<file path="src/rtl/core_lsu_pkg.sv">
// core_lsu_pkg
//   Shared constants for the load/store unit: access size encodings, fault
//   cause codes, FSM state encodings and byte-enable patterns, plus the
//   alignment check used when an access is accepted.
package core_lsu_pkg;

  // Access size encodings (size_i); 2'b11 is reserved and behaves as word
  localparam logic [1:0] SIZE_BYTE = 2'b00;
  localparam logic [1:0] SIZE_HALF = 2'b01;
  localparam logic [1:0] SIZE_WORD = 2'b10;

  // Fault cause codes (fault_cause_o)
  localparam logic [1:0] CAUSE_NONE     = 2'b00;
  localparam logic [1:0] CAUSE_MISALIGN = 2'b01;
  localparam logic [1:0] CAUSE_TIMEOUT  = 2'b10;

  // FSM state encodings
  localparam logic [1:0] ST_IDLE = 2'b00;
  localparam logic [1:0] ST_REQ  = 2'b01;
  localparam logic [1:0] ST_DONE = 2'b10;

  // Byte-enable patterns
  localparam logic [3:0] BE_HALF_LO = 4'b0011;
  localparam logic [3:0] BE_HALF_HI = 4'b1100;
  localparam logic [3:0] BE_WORD    = 4'b1111;

  // Half needs an even address, word (and reserved) needs a 4-byte boundary
  function automatic logic is_misaligned(input logic [1:0] size,
                                         input logic [1:0] addr_lo);
    logic mis;
    case (size)
      SIZE_BYTE: mis = 1'b0;
      SIZE_HALF: mis = addr_lo[0];
      default:   mis = (addr_lo != 2'b00);
    endcase
    return mis;
  endfunction

endpackage

</file>
<file path="src/rtl/core_lsu_align.sv">
// core_lsu_align
//   Combinational lane logic for a 32-bit data bus.
//   Ports:
//     size_i      access size encoding
//     addr_lo_i   byte offset within the word (addr[1:0])
//     unsign_i    zero-extend loads when set
//     st_data_i   right-justified store data
//     ld_word_i   raw bus read word
//     be_o        byte enables for the access
//     st_lanes_o  store data replicated into every lane it may occupy
//     ld_data_o   load data shifted down and sign/zero extended
module core_lsu_align
  import core_lsu_pkg::*;
(
  input  logic [1:0]  size_i,
  input  logic [1:0]  addr_lo_i,
  input  logic        unsign_i,
  input  logic [31:0] st_data_i,
  input  logic [31:0] ld_word_i,
  output logic [3:0]  be_o,
  output logic [31:0] st_lanes_o,
  output logic [31:0] ld_data_o
);

  logic [31:0] w_shifted;

  // Move the addressed byte/half down to bit 0
  assign w_shifted = ld_word_i >> {addr_lo_i, 3'b000};

  always_comb begin
    be_o       = BE_WORD;
    st_lanes_o = st_data_i;
    ld_data_o  = w_shifted;
    case (size_i)
      SIZE_BYTE: begin
        be_o       = 4'b0001 << addr_lo_i;
        st_lanes_o = {4{st_data_i[7:0]}};
        ld_data_o  = unsign_i ? {24'h0, w_shifted[7:0]}
                              : {{24{w_shifted[7]}}, w_shifted[7:0]};
      end
      SIZE_HALF: begin
        be_o       = addr_lo_i[1] ? BE_HALF_HI : BE_HALF_LO;
        st_lanes_o = {2{st_data_i[15:0]}};
        ld_data_o  = unsign_i ? {16'h0, w_shifted[15:0]}
                              : {{16{w_shifted[15]}}, w_shifted[15:0]};
      end
      default: begin
        // word and reserved encoding: full lanes, no extension
        be_o       = BE_WORD;
        st_lanes_o = st_data_i;
        ld_data_o  = w_shifted;
      end
    endcase
  end

endmodule

</file>
<file path="src/rtl/core_lsu.sv">
// core_lsu
//   Load/store unit behind the execute stage. Accepts one memory operation
//   at a time, runs a single-outstanding req/ack bus access, and returns a
//   one-cycle register write-back or a one-cycle fault pulse.
//   Ports:
//     clk_i, rst_i                      clock, async active-high reset
//     mem_en_i/we_i/size_i/unsign_i     operation from execute
//     addr_i/wdata_i/reg_waddr_i        effective address, store data, rd
//     hold_o                            pipeline stall request
//     mem_req_o/we/addr/be/wdata        bus request side (held until ack)
//     mem_ack_i/mem_rdata_i             bus completion and read data
//     reg_we_o/reg_waddr_o/reg_wdata_o  write-back strobe and payload
//     fault_o/fault_cause_o/fault_addr_o fault pulse and details
module core_lsu
  import core_lsu_pkg::*;
#(
  parameter int DATA_W  = 32,
  parameter int REG_W   = 5,
  parameter int TIMEOUT = 255
) (
  input  logic              clk_i,
  input  logic              rst_i,
  input  logic              mem_en_i,
  input  logic              we_i,
  input  logic [1:0]        size_i,
  input  logic              unsign_i,
  input  logic [DATA_W-1:0] addr_i,
  input  logic [DATA_W-1:0] wdata_i,
  input  logic [REG_W-1:0]  reg_waddr_i,
  output logic              hold_o,
  output logic              mem_req_o,
  output logic              mem_we_o,
  output logic [DATA_W-1:0] mem_addr_o,
  output logic [3:0]        mem_be_o,
  output logic [DATA_W-1:0] mem_wdata_o,
  input  logic              mem_ack_i,
  input  logic [DATA_W-1:0] mem_rdata_i,
  output logic              reg_we_o,
  output logic [REG_W-1:0]  reg_waddr_o,
  output logic [DATA_W-1:0] reg_wdata_o,
  output logic              fault_o,
  output logic [1:0]        fault_cause_o,
  output logic [DATA_W-1:0] fault_addr_o
);

  localparam int CNT_W = $clog2(TIMEOUT + 1);
  localparam logic [CNT_W-1:0] CNT_LAST = CNT_W'(TIMEOUT - 1);
  localparam logic [CNT_W-1:0] CNT_MAX  = CNT_W'(TIMEOUT);

  logic [1:0]        r_state;
  logic [CNT_W-1:0]  r_cnt;
  logic              r_we;
  logic [1:0]        r_size;
  logic              r_unsign;
  logic [DATA_W-1:0] r_addr;
  logic [DATA_W-1:0] r_wdata;
  logic [REG_W-1:0]  r_waddr;
  logic [DATA_W-1:0] r_rdata;
  logic              r_fault;
  logic [1:0]        r_cause;

  logic              w_in_req;
  logic              w_in_done;
  logic [3:0]        w_be;
  logic [31:0]       w_lanes;
  logic [31:0]       w_ld_data;

  assign w_in_req  = (r_state == ST_REQ);
  assign w_in_done = (r_state == ST_DONE);

  core_lsu_align u_align (
    .size_i     (r_size),
    .addr_lo_i  (r_addr[1:0]),
    .unsign_i   (r_unsign),
    .st_data_i  (r_wdata),
    .ld_word_i  (r_rdata),
    .be_o       (w_be),
    .st_lanes_o (w_lanes),
    .ld_data_o  (w_ld_data)
  );

  always_ff @(posedge clk_i or posedge rst_i) begin
    if (rst_i) begin
      r_state  <= ST_IDLE;
      r_cnt    <= '0;
      r_we     <= 1'b0;
      r_size   <= SIZE_BYTE;
      r_unsign <= 1'b0;
      r_addr   <= '0;
      r_wdata  <= '0;
      r_waddr  <= '0;
      r_rdata  <= '0;
      r_fault  <= 1'b0;
      r_cause  <= CAUSE_NONE;
    end else begin
      case (r_state)
        ST_IDLE: begin
          if (mem_en_i) begin
            r_we     <= we_i;
            r_size   <= size_i;
            r_unsign <= unsign_i;
            r_addr   <= addr_i;
            r_wdata  <= wdata_i;
            r_waddr  <= reg_waddr_i;
            r_cnt    <= '0;
            if (is_misaligned(size_i, addr_i[1:0])) begin
              r_fault <= 1'b1;
              r_cause <= CAUSE_MISALIGN;
              r_state <= ST_DONE;
            end else begin
              r_fault <= 1'b0;
              r_cause <= CAUSE_NONE;
              r_state <= ST_REQ;
            end
          end
        end
        ST_REQ: begin
          // Ack takes priority over a timeout in the same cycle
          if (mem_ack_i) begin
            r_rdata <= mem_rdata_i;
            r_state <= ST_DONE;
          end else if (r_cnt == CNT_LAST) begin
            r_fault <= 1'b1;
            r_cause <= CAUSE_TIMEOUT;
            r_state <= ST_DONE;
          end else if (r_cnt != CNT_MAX) begin
            r_cnt <= r_cnt + 1'b1;
          end
        end
        default: begin
          r_state <= ST_IDLE;
        end
      endcase
    end
  end

  // Bus side is driven only while the request is outstanding
  assign mem_req_o   = w_in_req;
  assign mem_we_o    = w_in_req & r_we;
  assign mem_addr_o  = w_in_req ? {r_addr[DATA_W-1:2], 2'b00} : '0;
  assign mem_be_o    = w_in_req ? w_be : 4'b0000;
  assign mem_wdata_o = w_in_req ? DATA_W'(w_lanes) : '0;

  // Stall covers the accept cycle (combinational on mem_en_i) and the wait
  assign hold_o = ((r_state == ST_IDLE) & mem_en_i) | w_in_req;

  // Write-back only for a successful load to a non-zero register
  assign reg_we_o    = w_in_done & ~r_fault & ~r_we & (r_waddr != '0);
  assign reg_waddr_o = reg_we_o ? r_waddr : '0;
  assign reg_wdata_o = reg_we_o ? DATA_W'(w_ld_data) : '0;

  assign fault_o       = w_in_done & r_fault;
  assign fault_cause_o = fault_o ? r_cause : CAUSE_NONE;
  assign fault_addr_o  = fault_o ? r_addr : '0;

endmodule

</file>
<file path="config.mk">
export PLATFORM = asap7
export DESIGN_NAME = core_lsu
export DESIGN_NICKNAME = d
export VERILOG_FILES = /design/src/rtl/core_lsu_pkg.sv /design/src/rtl/core_lsu_align.sv /design/src/rtl/core_lsu.sv
export SDC_FILE = /design/constraint.sdc
export NUM_CORES = 1
export LEC_CHECK = 0
export BUFFER_PORTS_ARGS = -buffer_cell BUFx2_ASAP7_75t_R
export CORE_MARGIN = 3
export CORE_UTILIZATION = 45
export CORNER = BC
export CTS_BUF_LIST = BUFx2_ASAP7_75t_R
export DETAILED_ROUTE_END_ITERATION = 6
export PLACE_DENSITY_LB_ADDON = 0.05
export SYNTH_ARGS = -nofsm -noshare
export SYNTH_HDL_FRONTEND = slang
export SYNTH_SLANG_ARGS = --single-unit
</file>
<file path="constraint.sdc">
# times in ps, capacitances in fF
create_clock -name clk_i -period 270 [get_ports clk_i]
set_clock_uncertainty 20 [all_clocks]
set_input_delay 27 -clock clk_i [delete_from_list [all_inputs] [get_ports clk_i]]
set_output_delay 27 -clock clk_i [all_outputs]
set_load 5 [all_outputs]
</file>
==> summary.md <==
| Metric | Value |
|---|---|
| Worst R2R Start | r_state[0]$_DFFE_PP0P_ |
| Most used flip-flop cell after synthesis | DFFASRHQNx1 |
| Register area share after synthesis | around 44% |
| Final HPWL DP | 2430 µm |
| Vias | 10,900 |
| Antenna diodes | 0 |
| Area occupied by multi-input gates | 55.0 µm² |
| Most frequent cells in the layout | 571 x BUFx2, 140 x BUFx6f, 132 x OA21x2 |
| Dpl cell area | 127 µm² |
| CP Launch Point | r_addr[1]$_DFFE_PP0P_ |
| Die Span X | 21.1 µm |
| Share of layout cells above drive strength 1 | 69.6% |
| Final Hold Fails | 0 |
| Number of remaining DRC errors | 0 |
| Grt ovf | 0 |
| Initial DRC Count | 311 |
| Htree depth | 4 |
| Max-slew violations | 0 |
| Total wire length | 4060 µm |
| Input/output buffers | 250 |
| Crit path capture type | output pin |
| Register area | 44.7 µm² |
| Setup WS pre-CTS | 14.5 ps |
| Reg clk slew, reported paths | 30 ps |
| Cell Area, Synth | 102 µm² |
| Hold WS | between 4 and 5 ps |
| GRT Overall Usage | 9.48% |
| Final instance count without filler cells | 1,698 |
| CP Launch Type | flip-flop |
| FP Rows | 54 |
| Final setup violation count | 135 |
| Fillers | 930 |
| Fmax | 3.35 GHz |
| Critical Path AT | 251 ps |
| Top Ports | 253 |
| Post-route ant nets | 0 |
| MaxCap Viol Count | 0 |
| Dpl cells | between 1,000 and 1,500 |
| Vias/cell | 6.42 |
| Ys Warns | 1 |
| Design area | 183 µm² |
| P&R area growth vs syn | 79.1% |
| Setup CP Type | reg -> out |
| Die span in y | approximately 21 µm |
| TritonCTS Buffers | 17 |
| Die area | approximately 440 µm² |
| Ys async rst share | 100% |
| Bufs on Longest Clock Path | 2 |
| FF-to-FF path depth | 9 |
| Hold Path Class | in -> reg |
| Core area | 219 µm² |
| RSZ-0062 raised after global routing | yes |
| Crit path capture | reg_wdata_o[13] |
| Status | finished, violations left |
| Pre-Repair DR Iteration Count | 4 |
| Layout Nets | around 1,700 |
| Post-Syn Instances | approximately 740 |
| Final Critical Period | 298 ps |
| Syn avg cell area | 0.138 µm² |
| CP max FO | 12 |
| Leak pwr | 118 nW |
| Post-synthesis cell type count | 32 |
| Slew HR | approximately two thirds |
| Vias in the first global route | roughly 9,200 |
| Failing checks | setup timing |
| R2R Path End | r_addr[27]$_DFFE_PP0P_ |
| Average wire per standard cell | 2.39 µm |
| Final cycle utilization of the critical path | 110% |
| R2r setup slk | -18 ps |
| Final TNS setup | -1618 ps |
| CTS root buf | BUFx2 |
| Final core utilization | 83.6% |
| CTS tree | done |
| Largest net degree at the start of global routing | 60 |
| First-pass GRT wire length | between 5000 and 6000 µm |
| Worst-Margin Slew | 102 ps |
| Pwr Density | 27,800 mW/mm² |
| Power, Total | around 5 mW |
| Placer Congestion | 0.547 |
| CTS sink count | between 100 and 150 |
| Clk Latency, worst-skew pair | 60 ps |
| Peak supply drop | 9.90 mV |
| WP data required | between 200 and 250 ps |
| Commonest non-fill, non-tap cell in the layout | BUFx2 |
| Initial Utilization | 46.7% |
| Register bit total from synthesis | 118 |
| Worst setup margin | -28.2 ps |
## sequential cells by signal, indices dropped and copies added (netlist names)
signal	cells
r_addr	32
r_rdata	32
r_wdata	32
r_cnt	8
r_waddr	5
r_cause	2
r_size	2
r_state	2
r_fault	1
r_unsign	1
r_we	1
## repair_timing
action	in CTS	in global routing
endpoints found under the hold margin	229	111
pin swaps	27	7
resized for setup	405	117
cloned	17	1
setup buffers	36	2
hold buffers	257	176
endpoints found under the setup margin	132	135
## power breakdown
group	total (mW)	switching [mW]	internal (mW)	leakage, nW
clock	0.420	0.299	0.121	1.69
combinational	3.18	1.44	1.74	102
sequential	1.48	0.388	1.09	14.3
## layout make-up
class / count / share of cell area [%]
Clock buffer: 17 / 0.677
Clock inverter: 15 / 0.932
Inverter: 41 / 1.08
Multi-Input combinational cell: 519 / 30.0
Sequential cell: 118 / 24.4
Tap cell: 108 / 1.72
Tie cell: 120 / 2.87
Timing Repair Buffer: 758 / 38.1
Timing Repair inverter: 2 / 0.104
## kinds of logic (layout without fill, tap and decap cells)
kind of cell	count (synthesis)	after routing	share of synthesized area [%]
and+or+nand+nor	282	282	24.3
AOI/OAI and AO/OA	233	234	24.8
DFF	118	118	43.8
buffers and inverters	104	833	6.52
xor gates and xnor gates	3	3	0.471
other	2	120	0.0856
## per-layer routing
metal  wire length, µm  vias to the layer above  GRT usage, %
M4                 535                      179          5.28
M3                2090                      886          19.6
M7                   0                        -             0
M6                   0                        0             0
M1                   -                     4039             -
M5                 268                        0          4.42
M2                1170                     5801          17.1
## synth_stat cells, drive strengths merged, types with 4 or more instances
master     number  area [µm²]
AND3           22        1.92
OR4             4       0.408
NOR2           73        6.39
OR3             8       0.700
AOI211          8        1.40
OR2            23        2.01
AO21           22        1.94
OA211          59        6.88
BUF            63        4.86
DFFASRHQN     118        44.7
NAND2         135        11.8
INV            41        1.81
AND2           14        1.22
OA21          132        13.5
## how the worst min path moves through the flow
| stage | from | endpoint | slack [ps] | depth (start not counted) |
|---|---|---|---|---|
| 2_1_floorplan | mem_rdata_i[23] | r_rdata[23]$_DFFE_PP0P_ | 12 | 1 |
| 3_3_place_gp | rst_i | r_addr[27]$_DFFE_PP0P_ | 16 | 2 |
| 3_5_place_dp | rst_i | r_addr[27]$_DFFE_PP0P_ | 17 | 2 |
| 4_1_cts | mem_rdata_i[1] | r_rdata[1]$_DFFE_PP0P_ | -42 | 2 |
| 5_1_grt | wdata_i[7] | r_wdata[7]$_DFFE_PP0P_ | -0.4 | 6 |
| 6_report | wdata_i[7] | r_wdata[7]$_DFFE_PP0P_ | 5 | 6 |
## critical path, stage by stage (launching register included)
cell         delay [ps]
DFFASRHQNx1          46
BUFx6f               18
BUFx12f              16
BUFx12f              15
NAND2x1               7
OA211x2              26
AO21x1               16
AO21x1               14
AND2x2               15
BUFx6f               13
(Power assumes the default switching activity.)
